[src/rtl/syscall_controller_pkg.sv]
// Shared definitions for the SYSCALL controller: service codes and FSM states.
package syscall_controller_pkg;

    localparam logic [31:0] SYSCALL_PRINT = 32'd1;
    localparam logic [31:0] SYSCALL_EXIT  = 32'd10;
    localparam logic [31:0] SYSCALL_PAUSE = 32'd50;

    typedef enum logic [1:0] {
        ST_RUN    = 2'd0,
        ST_PAUSED = 2'd1,
        ST_DRAIN  = 2'd2,
        ST_HALTED = 2'd3
    } state_t;

endpackage

[src/rtl/syscall_fifo.sv]
// Print queue: power-of-two circular buffer with an extra wrap bit on each
// pointer so full and empty can be told apart.
module syscall_fifo #(
    parameter int DATA_W     = 32,
    parameter int FIFO_DEPTH = 4
) (
    input  logic              clock,
    input  logic              reset,
    input  logic              push,
    input  logic [DATA_W-1:0] wdata,
    input  logic              pop,
    output logic [DATA_W-1:0] head,
    output logic              full,
    output logic              empty
);

    localparam int AW = $clog2(FIFO_DEPTH);

    logic [DATA_W-1:0] mem [FIFO_DEPTH];
    logic [AW:0]       wr_ptr;
    logic [AW:0]       rd_ptr;
    logic              do_push;
    logic              do_pop;

    assign empty   = (wr_ptr == rd_ptr);
    assign full    = (wr_ptr[AW] != rd_ptr[AW]) && (wr_ptr[AW-1:0] == rd_ptr[AW-1:0]);
    assign do_push = push && !full;
    assign do_pop  = pop && !empty;
    assign head    = mem[rd_ptr[AW-1:0]];

    // Pointer update; reset empties the queue regardless of stored data.
    always_ff @(posedge clock or posedge reset) begin
        if (reset) begin
            wr_ptr <= '0;
            rd_ptr <= '0;
        end else begin
            if (do_push) wr_ptr <= wr_ptr + 1'b1;
            if (do_pop)  rd_ptr <= rd_ptr + 1'b1;
        end
    end

    // Storage write; contents are don't-care until pushed.
    always_ff @(posedge clock) begin
        if (do_push) mem[wr_ptr[AW-1:0]] <= wdata;
    end

endmodule

[src/rtl/syscall_controller.sv]
// SYSCALL sequencer: decodes $v0, queues print-int arguments and paces them
// onto the board display; handles exit/pause and stalls the CPU when the
// print queue is full.
module syscall_controller
    import syscall_controller_pkg::*;
#(
    parameter int DATA_W      = 32,
    parameter int FIFO_DEPTH  = 4,
    parameter int HOLD_CYCLES = 4
) (
    input  logic              clock,
    input  logic              reset,
    input  logic              syscall,
    input  logic [DATA_W-1:0] regSValue,
    input  logic [DATA_W-1:0] regTValue,
    input  logic              resume,
    output logic              stall,
    output logic              enable,
    output logic [DATA_W-1:0] displayValue,
    output logic              halted
);

    localparam int DW = $clog2(HOLD_CYCLES + 1);

    state_t            state;
    logic [DW-1:0]     dwell;
    logic [DATA_W-1:0] fifo_head;
    logic              fifo_full;
    logic              fifo_empty;
    logic              is_print;
    logic              is_exit;
    logic              is_pause;
    logic              accept;
    logic              push;
    logic              pop;
    logic              dwell_zero;

    assign is_print   = (regSValue == DATA_W'(SYSCALL_PRINT));
    assign is_exit    = (regSValue == DATA_W'(SYSCALL_EXIT));
    assign is_pause   = (regSValue == DATA_W'(SYSCALL_PAUSE));
    assign enable     = (state == ST_RUN);
    assign halted     = (state == ST_HALTED);
    // Full stalls even when a pop frees a slot on the same edge (no bypass).
    assign stall      = (state == ST_RUN) && syscall && is_print && fifo_full;
    assign accept     = syscall && enable && !stall;
    assign push       = accept && is_print;
    assign dwell_zero = (dwell == '0);
    assign pop        = dwell_zero && !fifo_empty;

    syscall_fifo #(
        .DATA_W    (DATA_W),
        .FIFO_DEPTH(FIFO_DEPTH)
    ) u_fifo (
        .clock(clock),
        .reset(reset),
        .push (push),
        .wdata(regTValue),
        .pop  (pop),
        .head (fifo_head),
        .full (fifo_full),
        .empty(fifo_empty)
    );

    // Run-state FSM: pause/resume, exit drains the display before halting.
    always_ff @(posedge clock or posedge reset) begin
        if (reset) begin
            state <= ST_RUN;
        end else begin
            case (state)
                ST_RUN: begin
                    if (accept && is_exit)       state <= ST_DRAIN;
                    else if (accept && is_pause) state <= ST_PAUSED;
                end
                ST_PAUSED: if (resume) state <= ST_RUN;
                ST_DRAIN:  if (fifo_empty && dwell_zero) state <= ST_HALTED;
                ST_HALTED: state <= ST_HALTED;
                default:   state <= ST_RUN;
            endcase
        end
    end

    // Display pacing: each popped value is held for HOLD_CYCLES edges.
    always_ff @(posedge clock or posedge reset) begin
        if (reset) begin
            displayValue <= '0;
            dwell        <= '0;
        end else if (pop) begin
            displayValue <= fifo_head;
            dwell        <= DW'(HOLD_CYCLES);
        end else if (!dwell_zero) begin
            dwell <= dwell - DW'(1);
        end
    end

endmodule

[config.mk]
export PLATFORM = asap7
export DESIGN_NAME = syscall_controller
export DESIGN_NICKNAME = d
export VERILOG_FILES = /design/src/rtl/syscall_controller_pkg.sv /design/src/rtl/syscall_fifo.sv /design/src/rtl/syscall_controller.sv
export SDC_FILE = /design/constraint.sdc
export NUM_CORES = 1
export LEC_CHECK = 0
export BUFFER_PORTS_ARGS = -buffer_cell BUFx2_ASAP7_75t_R
export CAP_MARGIN = 40
export CORE_MARGIN = 3
export CORE_UTILIZATION = 57
export CORNER = WC
export DETAILED_ROUTE_END_ITERATION = 10
export PLACE_DENSITY = 0.9
export SLEW_MARGIN = 25
export SYNTH_ARGS = -nofsm -noshare
export SYNTH_HDL_FRONTEND = slang
export SYNTH_SLANG_ARGS = --single-unit
export TNS_END_PERCENT = 30
[constraint.sdc]
# times in ps, capacitances in fF
create_clock -name clock -period 1247 [get_ports clock]
set_input_delay 124.7 -clock clock [delete_from_list [all_inputs] [get_ports clock]]
set_output_delay 124.7 -clock clock [all_outputs]
set_load 10 [all_outputs]
# Word level (Yosys, flattened, before mapping)
# Memory sizes are Yosys's and may differ from the RTL's. A register that Yosys moved wholly into a read port is not among the register bits.
# Cells that the tools add are included.
# totals
register_bits	11
ramBits	128
in_bits	68
out_inout_bits	35
elab_cells	48
n_memories	1
# classes
add_sub_neg	3
n_eq_ne	13
muxes	9
reduce_logical	18
# memory_table
name	depth	word_bits	read_ports	rd_ports_with_merged_regs	write_ports	line	source
u_fifo.mem	4	32	1	1	1	syscall_fifo.sv:19	logic [DATA_W-1:0] mem [FIFO_DEPTH];
# op_table
cell	n
$eq 32x1->1 const B	1
$eq 32x4->1 const B	1
$eq 32x6->1 const B	1
$logic_and 1x1->1	12
$mux 2	4
$pmux 2 s4	1
$add 3x1->3 const B	2
$mux 3	2
$eq 2x2->1 const B	2
$ne 2x2->1 const B	2
$eq 3x3->1	1
$logic_not 1->1	3
$logic_not 3->1	1
$ne 3x1->1 const B	1
$reduce_and 3->1	1
$sub 3x1->3 const B	1
$eq 2x1->1 const B	1
$eq 2x2->1	1
$logic_not 2->1	1
$mux 1	2
$ne 2x1->1 const B	1
$ne 1x1->1	1

# Depth between registers and ports, before layout
# Gate-level depths: netlist of the first run.
# logic_depth
depth_word	10
ltp_mapped	7
mapped_depth_nobuf	5

# Hierarchy
# A second synthesis of the first run with hierarchy kept.
# unflattened
cells_unflattened	928
hier_area_um2	118.433
# modules_own_cells
mod	instances	cells_each	area_per_inst_um2	seq_area_each_um2
syscall_fifo	1	740	92.116	39.599
syscall_controller	1	188	26.317	14.026

# Worst setup path before layout of the first run
# OpenSTA, ideal clock, no wires.
# synth_timing
kind	input to output
start	input port regSValue[2]
end	output port stall
t_arrival_ps	454.6
required_time_ps	1122.3
path_slack_ps	667.7
path_stages	5
n_path_buf	0
cell_sequence	OR4x1 -> OR5x1 -> OR4x1 -> OR4x1 -> NOR2x1
# synth_via
elab_chain_cells	3
# synth_rtl
element	line	source
from (decl)	syscall_controller.sv:14	input logic [DATA_W-1:0] regSValue,
$eq 32x1->1	syscall_controller.sv:38	assign is_print = (regSValue == DATA_W'(SYSCALL_PRINT));
$logic_and 1x1->1 (2 in a row)	syscall_controller.sv:44	assign stall = (state == ST_RUN) && syscall && is_print && fifo_full;
to (decl)	syscall_controller.sv:17	output logic stall,
# Every way passes these cells.

# Worst setup path in the final report of the first run
# layout_timing
start	register u_fifo.wr_ptr[1]
end	memory u_fifo.mem[2][7]
# layout_via
elab_chain_cells	9
word_cells_on_any_way	10
cone_classes	1 x eq/ne; 2 x mux; 7 x reduce/logical
# layout_rtl
element	line	source
from (decl)	syscall_fifo.sv:20	logic [AW:0] wr_ptr;
from (signal assigned)	syscall_fifo.sv:37	if (do_push) wr_ptr <= wr_ptr + 1'b1;
$eq 2x2->1	syscall_fifo.sv:26	assign full = (wr_ptr[AW] != rd_ptr[AW]) && (wr_ptr[AW-1:0] == rd_ptr[AW-1:0]);
$logic_and 1x1->1	syscall_fifo.sv:26	
$logic_and 1x1->1	syscall_controller.sv:44	
$logic_not 1->1	syscall_controller.sv:45	assign accept = syscall && enable && !stall;
$logic_and 1x1->1	syscall_controller.sv:45	
$logic_and 1x1->1	syscall_controller.sv:46	assign push = accept && is_print;
$logic_and 1x1->1	syscall_fifo.sv:27	assign do_push = push && !full;
$mux 1	syscall_fifo.sv:44	if (do_push) mem[wr_ptr[AW-1:0]] <= wdata;
$mux 1 (not written as such)	syscall_fifo.sv:44	
to (decl)	syscall_fifo.sv:19	
# Parallel ways exist; a longest one is shown, timed or not.

==> impl_metrics.tcl, run 1 <==
set metrics [dict create \
    status "completed" \
    r2r_cells 6 \
    cts_setup_buffers 0 \
    chipWidth_um 20.3 \
    gp_congestion 0.530 \
    diodes 0 \
    remaining_drc_errors 0 \
    ys_top_cells_by_count "INVx1, AO21x1, OA21x2, DFFHQNx1, NAND2x1" \
    synthesis.area_um2 117 \
    ir_drop_v 0.00114 \
    hpwl_mm 1.67 \
    ctsHoldBuffers 0 \
    tns_ps 0 \
    ys_ff_latch 171 \
    routed_wl_mm 2.43 \
    rsz0062_at_grt "false" \
    setup_viol 0 \
    syn_to_final_growth_pct 13.2 \
    h-tree-depth 4 \
    worst_pin_slew_ps 239 \
    synth_top_area_share_pct 31.9 \
    clock_latency_ps 126 \
    grt_pass1_vias 7583 \
    fin_hold_ws_ps 34.9 \
    portBuffers 102 \
    clockBufferDepth 2 \
    synth_top_cells_by_area "DFFHQNx1, DFFASRHQNx1, OA21x2" \
    dieArea_um2 413 \
    worstSetupEndpointType "register" \
    synthArstFlopShare_pct 25.1 \
    start_util_pct 58.4 \
    start_kind "register" \
    skew_ps 8.36 \
    maxCapViolations 0 \
    core_area_um2 200 \
    synth_flop_cell "DFFHQNx1" \
    path_clk_slew_ps 25 \
    yosysSeqAreaShare_pct 45.9 \
    grt-ovfl-total 0 \
    ant_nets 0 \
    relSlewSlack_pct 25.4 \
    post-route-util_pct 66.1 \
    worst-path-max-fanout 33 \
    fmax_mhz 1460 \
    nFillCells 964 \
    worstSetupPathType "reg -> reg" \
    crit_required_ps 1349 \
    viasPerCell 7.23 \
    grt_pass1_wl_mm 3.79 \
    syn_avg_cell_area_um2 0.126 \
    synth_top_cell_by_area "DFFHQNx1" \
    final.min_clock_period_ps 684 \
    cts_buffers 17 \
    cts_tree "built" \
    hold_class "in -> async" \
    grt_usage_pct 7.01 \
    crit_arrival_ps 786 \
    firstDrtPassIters 4 \
    route.detailed.wl_per_inst_um 2.11 \
    synth_most_common_cell "INVx1" \
    root_buffer "BUFx4" \
    num_vias 8345 \
    fin_crit_sh_pct 54.9 \
    cts_resized 0 \
    drive_gt1_share_pct 34.8 \
    p_total_mw 0.244 \
    clock_sinks 171 \
    final_cell_count_no_fill 1154 \
    ios 103 \
    yosysUniqueCellTypes 28 \
    first_iter_violations 232 \
    layout.nets 1105 \
    rows 52 \
    report.final.slew_viol_count 0 \
    grt_max_degree 106 \
    syn_inst 926 \
    cellPowerDensity_mw_per_mm2 1840 \
    die_y_um 20.3 \
    placed_cells 1120 \
    yosysWarnings 1 \
    p_leak_nw 1870 \
    finalHoldViolCount 0 \
]
-- state kept, by name, summed over array words and instances, names as in the netlist --
name           cells
displayValue      32
state              2
u_fifo.wr_ptr      3
u_fifo.mem       128
u_fifo.rd_ptr      3
dwell              3
-- metrics by stage --
| step | cell area, um2 | setup WS, ps |
|---|---|---|
| 6_report | 132 | 563 |
| 2_1_floorplan | 119 | 668 |
| 4_1_cts | 132 | 547 |
| 3_3_place_gp | 125 | 508 |
| 3_5_place_dp | 126 | 505 |
| 5_1_grt | 132 | 543 |
-- metal layers --
| layer | vias up | global-route usage, % | routed length [um] |
|---|---|---|---|
| M7 | - | 0 | 0 |
| M4 | 101 | 2.52 | 269 |
| M1 | 3241 | - | - |
| M2 | 4463 | 14.8 | 839 |
| M6 | 0 | 0 | 0 |
| M3 | 540 | 13.8 | 1160 |
| M5 | 0 | 3.18 | 166 |
-- layout by cell type, fill, tap and decap left out --
cell type	synthesis	layout
INVx2	0	2
AND3x2	3	3
NOR3x1	1	1
DFFASRHQNx1	43	43
OAI21x1	2	2
OA211x2	65	65
BUFx5	0	2
OA21x2	129	129
XOR2x2	5	5
AOI21x1	2	2
BUFx24	0	3
AND2x2	4	4
BUFx10	0	18
XNOR2x2	3	3
OR3x1	34	34
OR5x1	5	5
INVx3	0	3
BUFx4f	0	3
BUFx16f	0	4
NAND2x2	2	2
AND5x2	1	1
INVx1	173	171
NAND2x1	70	70
TIEHIx1	1	43
NOR2x1	7	7
OR3x2	1	1
AND2x4	1	1
OR2x2	1	1
OR4x1	14	14
DFFHQNx1	128	128
BUFx2	39	110
INVx5	0	2
AO21x1	129	129
BUFx4	0	2
BUFx12f	0	1
AND3x1	36	36
-- path summary, 6_finish.rpt --
check / start / slack [ps] / endpoint
worst max-delay path: u_fifo.wr_ptr[1] / 563 / u_fifo.mem[2][7]
worst min-delay path: reset / 35 / state[1]
worst max register to register: u_fifo.wr_ptr[1] / 563 / u_fifo.mem[2][7]
worst min register to register: u_fifo.mem[3][1] / 97 / u_fifo.mem[3][1]
max in group asynchronous: reset / 1044 / displayValue[27]
min in group clock: regSValue[0] / 37 / state[0]
-- layout make-up --
class                      count  area [um2]  share of cell area [%]
clock buffer                  27        5.61                    4.24
timing repair buffer         116        9.72                    7.35
multi-input combinational    515        50.4                    38.1
tap                          104        3.03                    2.29
clock inverter                 5       0.423                   0.320
inverter                     173        7.60                    5.74
tie                           43        1.88                    1.42
sequential                   171        53.6                    40.5
-- power by group --
part / switching [mW] / total (mW) / internal (mW)
Combinational: 0.00377 / 0.00758 / 0.00247
Clock: 0.0466 / 0.122 / 0.0749
Sequential: 0 / 0.115 / 0.114
Total: 0.0504 / 0.244 / 0.192
-- critical path, stage by stage, from the launching register on --
cell and delay, ps:
DFFASRHQNx1 119, XOR2x2 59, OR3x2 71, AND3x2 99
NAND2x1 144, BUFx2 106, OA21x2 52
-- kinds of logic after synthesis --
kind of cell / Yosys count / synth area share [%]
other: 1 / 0.0374
flip-flops: 171 / 45.9
buffers and inverters: 239 / 11.0
AND/OR/NAND/NOR: 180 / 14.2
AO/OA/AOI/OAI: 327 / 27.8
XOR/XNOR: 8 / 1.10
No activity file was read; power rests on OpenSTA's default activity.
==> inputs of run 2 (changes only) <==
clock period = 715 ps   (was 1247 ps; I/O delays follow)
==> run 2 against run 1 <==
Net effect: hold slack got worse by 28 ps; sequential power increased by 74%; combinational power increased by 97%; global-route usage increased by 0.60 points; sequential share of layout area down 0.75 points; first-iteration DRC count up 0.86%; utilization is 1.2 points higher; highest routed layer unchanged; die area did not move; total power grew 79%; via count up 4.3%; register-to-register slack got worse by 410 ps.
==> impl_metrics.tcl, run 2 (same netlist as run 1, synthesis figures left out) <==
set metrics [dict create \
    final_common_cell "INVx1" \
    worstSetupPathType "reg -> out" \
    setup_viol 0 \
    final_cell_count_no_fill 1192 \
    worst-path-max-fanout 6 \
    root_buffer "BUFx4" \
    report.final.slew_viol_count 0 \
    maxCapViolations 0 \
    largest_reg_flops 128 \
    nFillCells 962 \
    firstDrtPassIters 4 \
    final.min_clock_period_ps 621 \
    fmax_mhz 1610 \
    cts_tree "built" \
    grt_pass1_vias 7979 \
    grt_max_degree 64 \
    final_cell_mix "INVx1, BUFx2, OA21x2, AO21x1, DFFHQNx1" \
    combinationalPowerShare_pct 3.4 \
    dieArea_um2 413 \
    p_switching_mw 0.0896 \
    finalHoldViolCount 0 \
    clock_sinks 171 \
    drive_gt1_share_pct 37.0 \
    ios 103 \
    ir_drop_v 0.00183 \
    num_vias 8703 \
    grt_use_m2_pct 16.2 \
    first_iter_violations 234 \
    start_kind "register" \
    swShare_pct 20.5 \
    pwr-share-clk_pct 50.9 \
    grt_usage_pct 7.61 \
    placed_cells 1123 \
    fin_crit_sh_pct 86.8 \
    finalWorstSetupSlack_ps 94.5 \
    path_clk_slew_ps 25 \
    grt-ovfl-total 0 \
    core_area_um2 200 \
    chipWidth_um 20.3 \
    pwr-share-seq_pct 45.7 \
    clockBufferDepth 2 \
    portBuffers 102 \
    syn_to_final_growth_pct 15.3 \
    h-tree-depth 4 \
    worst_pin_slew_ps 233 \
    die_y_um 20.3 \
    post-place-ws_ps 163 \
    status "completed" \
    remaining_drc_errors 0 \
    worstSetupEndpointType "output pin" \
    diodes 0 \
    rsz0062_at_grt "false" \
    routed_wl_mm 2.61 \
    internal_power_mw 0.346 \
    gp_congestion 0.530 \
    p_leak_nw 1880 \
    cts_buffers 17 \
    hpwl_mm 1.66 \
    ant_nets 0 \
    grtUsagem3_pct 15.0 \
    crit_required_ps 644 \
    hold_class "in -> async" \
    crit_arrival_ps 549 \
    route.detailed.wl_per_inst_um 2.19 \
    tns_ps 0 \
    rows 52 \
    grt_pass1_wl_mm 4.06 \
    clock_latency_ps 126 \
    skew_ps 8.15 \
    busiest_layer "M2" \
    layout.nets 1143 \
    m4_usage_pct 2.74 \
    start_util_pct 58.4 \
    viasPerCell 7.30 \
    relSlewSlack_pct 27.3 \
    cellPowerDensity_mw_per_mm2 3240 \
]
run 2: per-layer routing:
layer | routed length (um) | up-vias
M1 | - | 3317
M2 | 841 | 4602
M3 | 1240 | 678
M4 | 356 | 106
M5 | 173 | 0
M6 | 0 | 0
M7 | 0 | -
run 2: path summary, 6_finish.rpt:
kind / from / end / slack (ps) / depth (start not counted)
max in group asynchronous: reset / displayValue[25] / 533 / 4
worst max register to register: state[0] / u_fifo.mem[3][27] / 155 / 6
worst max-delay path: state[0] / stall / 94 / 6
min in group clock: resume / state[0] / 11 / 4
worst min register to register: dwell[2] / dwell[2] / 97 / 1
worst min-delay path: reset / state[1] / 7 / 3
run 2: metrics by stage:
stage / util (%) / hold slack [ps] / instance area, um2 / power, mW
detailed placement: 62.8 / 95.9 / 126 / 0.219
CTS: 67.3 / 2.41 / 135 / 0.437
global placement: 62.5 / 95.8 / 125 / 0.218
global route: 67.3 / 3.71 / 135 / 0.445
finish: 67.3 / 6.68 / 135 / 0.437
floorplan: - / 85.4 / 119 / 0.211
run 2: area by class of cell:
class                           count  area [um2]  share of cell area, %
Sequential cell                   171        53.6                   39.8
Multi-Input combinational cell    515        50.4                   37.4
Timing Repair Buffer              154        11.9                   8.82
Inverter                          173        7.60                   5.64
Clock buffer                       28        6.01                   4.46
Tap cell                          104        3.03                   2.25
Tie cell                           43        1.88                   1.40
Clock inverter                      4       0.350                  0.260
run 2: power groups by stage:
| stage | combinational (mW) | clock [mW] | sequential, mW |
|---|---|---|---|
| floorplan | 0.00410 | 0 | 0.206 |
| global placement | 0.0119 | 0 | 0.206 |
| detailed placement | 0.0120 | 0 | 0.206 |
| CTS | 0.0147 | 0.223 | 0.200 |
| global route | 0.0158 | 0.230 | 0.200 |
| finish | 0.0149 | 0.222 | 0.200 |
run 2: repair_timing:
action / 4_1_cts / 5_1_grt
setup buffers: 0 / 0
hold buffers: 36 / 1
resized for setup: 0 / 0
endpoints found under the hold margin: 122 / 1
setup endpoints to repair: 0 / 0
run 2: worst max-delay path, stage by stage (launching register included):
cell         delay (ps)
DFFASRHQNx1         121
INVx1                26
OR5x1                66
OR4x1                66
OR4x1                63
NOR2x1               18
BUFx2                60
==> inputs of run 3 (changes only) <==
CTS_BUF_LIST = BUFx8_ASAP7_75t_R   (was not set)
GPL_TIMING_DRIVEN = 0   (was not set)
==> run 3 against run 2 <==
Net effect: utilization shrank 0.20 points; via count grew 0.80%; count of clock-buffer cells in the layout shrank 7; final cell count grew 1.4%; final area shrank 0.30%; combinational power shrank 13%; critical path depth is the same; fmax grew 6.0%; critical endpoint unchanged; sequential share of layout area grew 0.12 points; highest routed layer is now M6; worst setup slack gained 35 ps; die area is the same.
==> impl_metrics.tcl, run 3 (same netlist as run 1, synthesis figures left out) <==
set metrics [dict create \
    clock_sinks 171 \
    root_buffer "BUFx8" \
    final.min_clock_period_ps 585 \
    grt_usage_pct 8.06 \
    wl_m2_um 919 \
    crit_arrival_ps 514 \
    portBuffers 102 \
    crit_slowest_cell "DFFASRHQNx1" \
    fin_hold_ws_ps 7.31 \
    maxCapViolations 0 \
    slowest_delay_ps 120 \
    cpMostUsedCell "OR4x1" \
    final_common_cell "INVx1" \
    core_area_um2 200 \
    largest_reg_flops 128 \
    r2r-start "u_fifo.rd_ptr[0]" \
    path_cells "INVx1 > OR5x1 > OR4x1 > OR4x1 > NOR2x1 > BUFx2" \
    viasPerCell 7.26 \
    grt-ovfl-total 0 \
    chipWidth_um 20.3 \
    grt_pass1_wl_mm 4.20 \
    ios 103 \
    p_leak_nw 1900 \
    p_total_mw 0.377 \
    finalHoldViolCount 0 \
    cts_setup_buffers 0 \
    internal_power_mw 0.287 \
    clockBufferDepth 2 \
    cellPowerDensity_mw_per_mm2 2800 \
    route.detailed.wl_per_inst_um 2.33 \
    num_vias 8773 \
    path_clk_slew_ps 24 \
    combinationalPowerShare_pct 3.5 \
    worstSetupPathType "reg -> out" \
    seqCellArea_um2 53.6 \
    tns_ps 0 \
    r2r_setup_slack_ps 231 \
    relSlewSlack_pct 66.9 \
    status "completed" \
    crit_required_ps 644 \
    fin_crit_sh_pct 81.9 \
    clock_latency_ps 96 \
    start_kind "register" \
    swShare_pct 23.3 \
    grt_max_degree 22 \
    report.final.slew_viol_count 0 \
    grt_pass1_vias 8014 \
    first_iter_violations 169 \
    worst-path-max-fanout 6 \
    setup_viol 0 \
    wl_m3_mm 1.28 \
    worst_pin_slew_ps 106 \
    dieArea_um2 413 \
    multiInputGateArea_um2 50.4 \
    rows 52 \
    nFillCells 1050 \
    start_util_pct 58.4 \
    rsz0062_at_grt "false" \
    pwr-share-clk_pct 43.5 \
    hpwl_mm 2.07 \
    layout.nets 1160 \
    ant_nets 0 \
    hold_class "in -> async" \
    firstDrtPassIters 4 \
    routed_wl_mm 2.81 \
    fmax_mhz 1710 \
    remaining_drc_errors 0 \
    cts_buffers 17 \
    h-tree-depth 4 \
    die_y_um 20.3 \
    cts_tree "built" \
    r2r_cells 7 \
    final_cell_mix "INVx1, BUFx2, OA21x2, AO21x1, DFFHQNx1" \
    ir_drop_v 0.00128 \
    gp_congestion 0.557 \
    skew_ps 7.62 \
    drive_gt1_share_pct 37.6 \
    wl_m4_um 402 \
    diodes 0 \
    pwr-share-seq_pct 53.0 \
    r2r-end "displayValue[31]" \
    p_switching_mw 0.0878 \
    post-route-util_pct 67.1 \
    syn_to_final_growth_pct 14.9 \
    worstSetupEndpointType "output pin" \
]
-- run 3: worst max-delay path by stage --
stage                     endpoint  slack [ps]    startpoint
after floorplan              stall         242  regSValue[2]
after global placement       stall         205  regSValue[2]
after detailed placement     stall         203  regSValue[2]
after CTS                    stall         127      state[0]
after global routing         stall         113      state[0]
final                        stall         130      state[0]
-- run 3: timing repair --
item,4_1_cts,5_1_grt
hold buffers,1,0
hold endpoints to repair,2,0
resized for setup,0,0
-- run 3: power groups by stage --
| stage | Sequential (mW) | Combinational [mW] | Clock, mW |
|---|---|---|---|
| 6_report | 0.200 | 0.0130 | 0.164 |
| 5_1_grt | 0.199 | 0.0137 | 0.171 |
| 4_1_cts | 0.200 | 0.0129 | 0.164 |
| 3_5_place_dp | 0.206 | 0.0128 | 0 |
| 3_3_place_gp | 0.207 | 0.0119 | 0 |
| 2_1_floorplan | 0.206 | 0.00410 | 0 |
-- run 3: stage by stage --
step           instance area [um2]  std cells  setup WS [ps]
6_report                       134       1209            130
5_1_grt                        134       1209            113
4_1_cts                        134       1209            127
3_5_place_dp                   130       1176            203
3_3_place_gp                   129       1174            205
2_1_floorplan                  119        968            242
-- run 3: layout make-up --
class	instances	share of cell area (%)
clock inverter	11	0.640
tie	43	1.40
timing repair buffer	105	5.98
tap	104	2.26
sequential	171	39.9
multi-input combinational	515	37.5
buffer	66	3.92
inverter	173	5.65
clock buffer	21	2.73
-- run 3: worst max-delay path, delay by kind of cell (launching register included) --
family                 cells  cell delay [ps]
buffers and inverters      2               84
and+or+nand+nor            4              214
DFF                        1              120
-- run 3: metal layers --
layer  global-route usage, %  part of all wire (%)
M2                      17.2                    33
M3                      15.5                    46
M4                      2.82                    14
M5                      4.08                   7.4
M6                         0                 0.071
M7                         0                     0
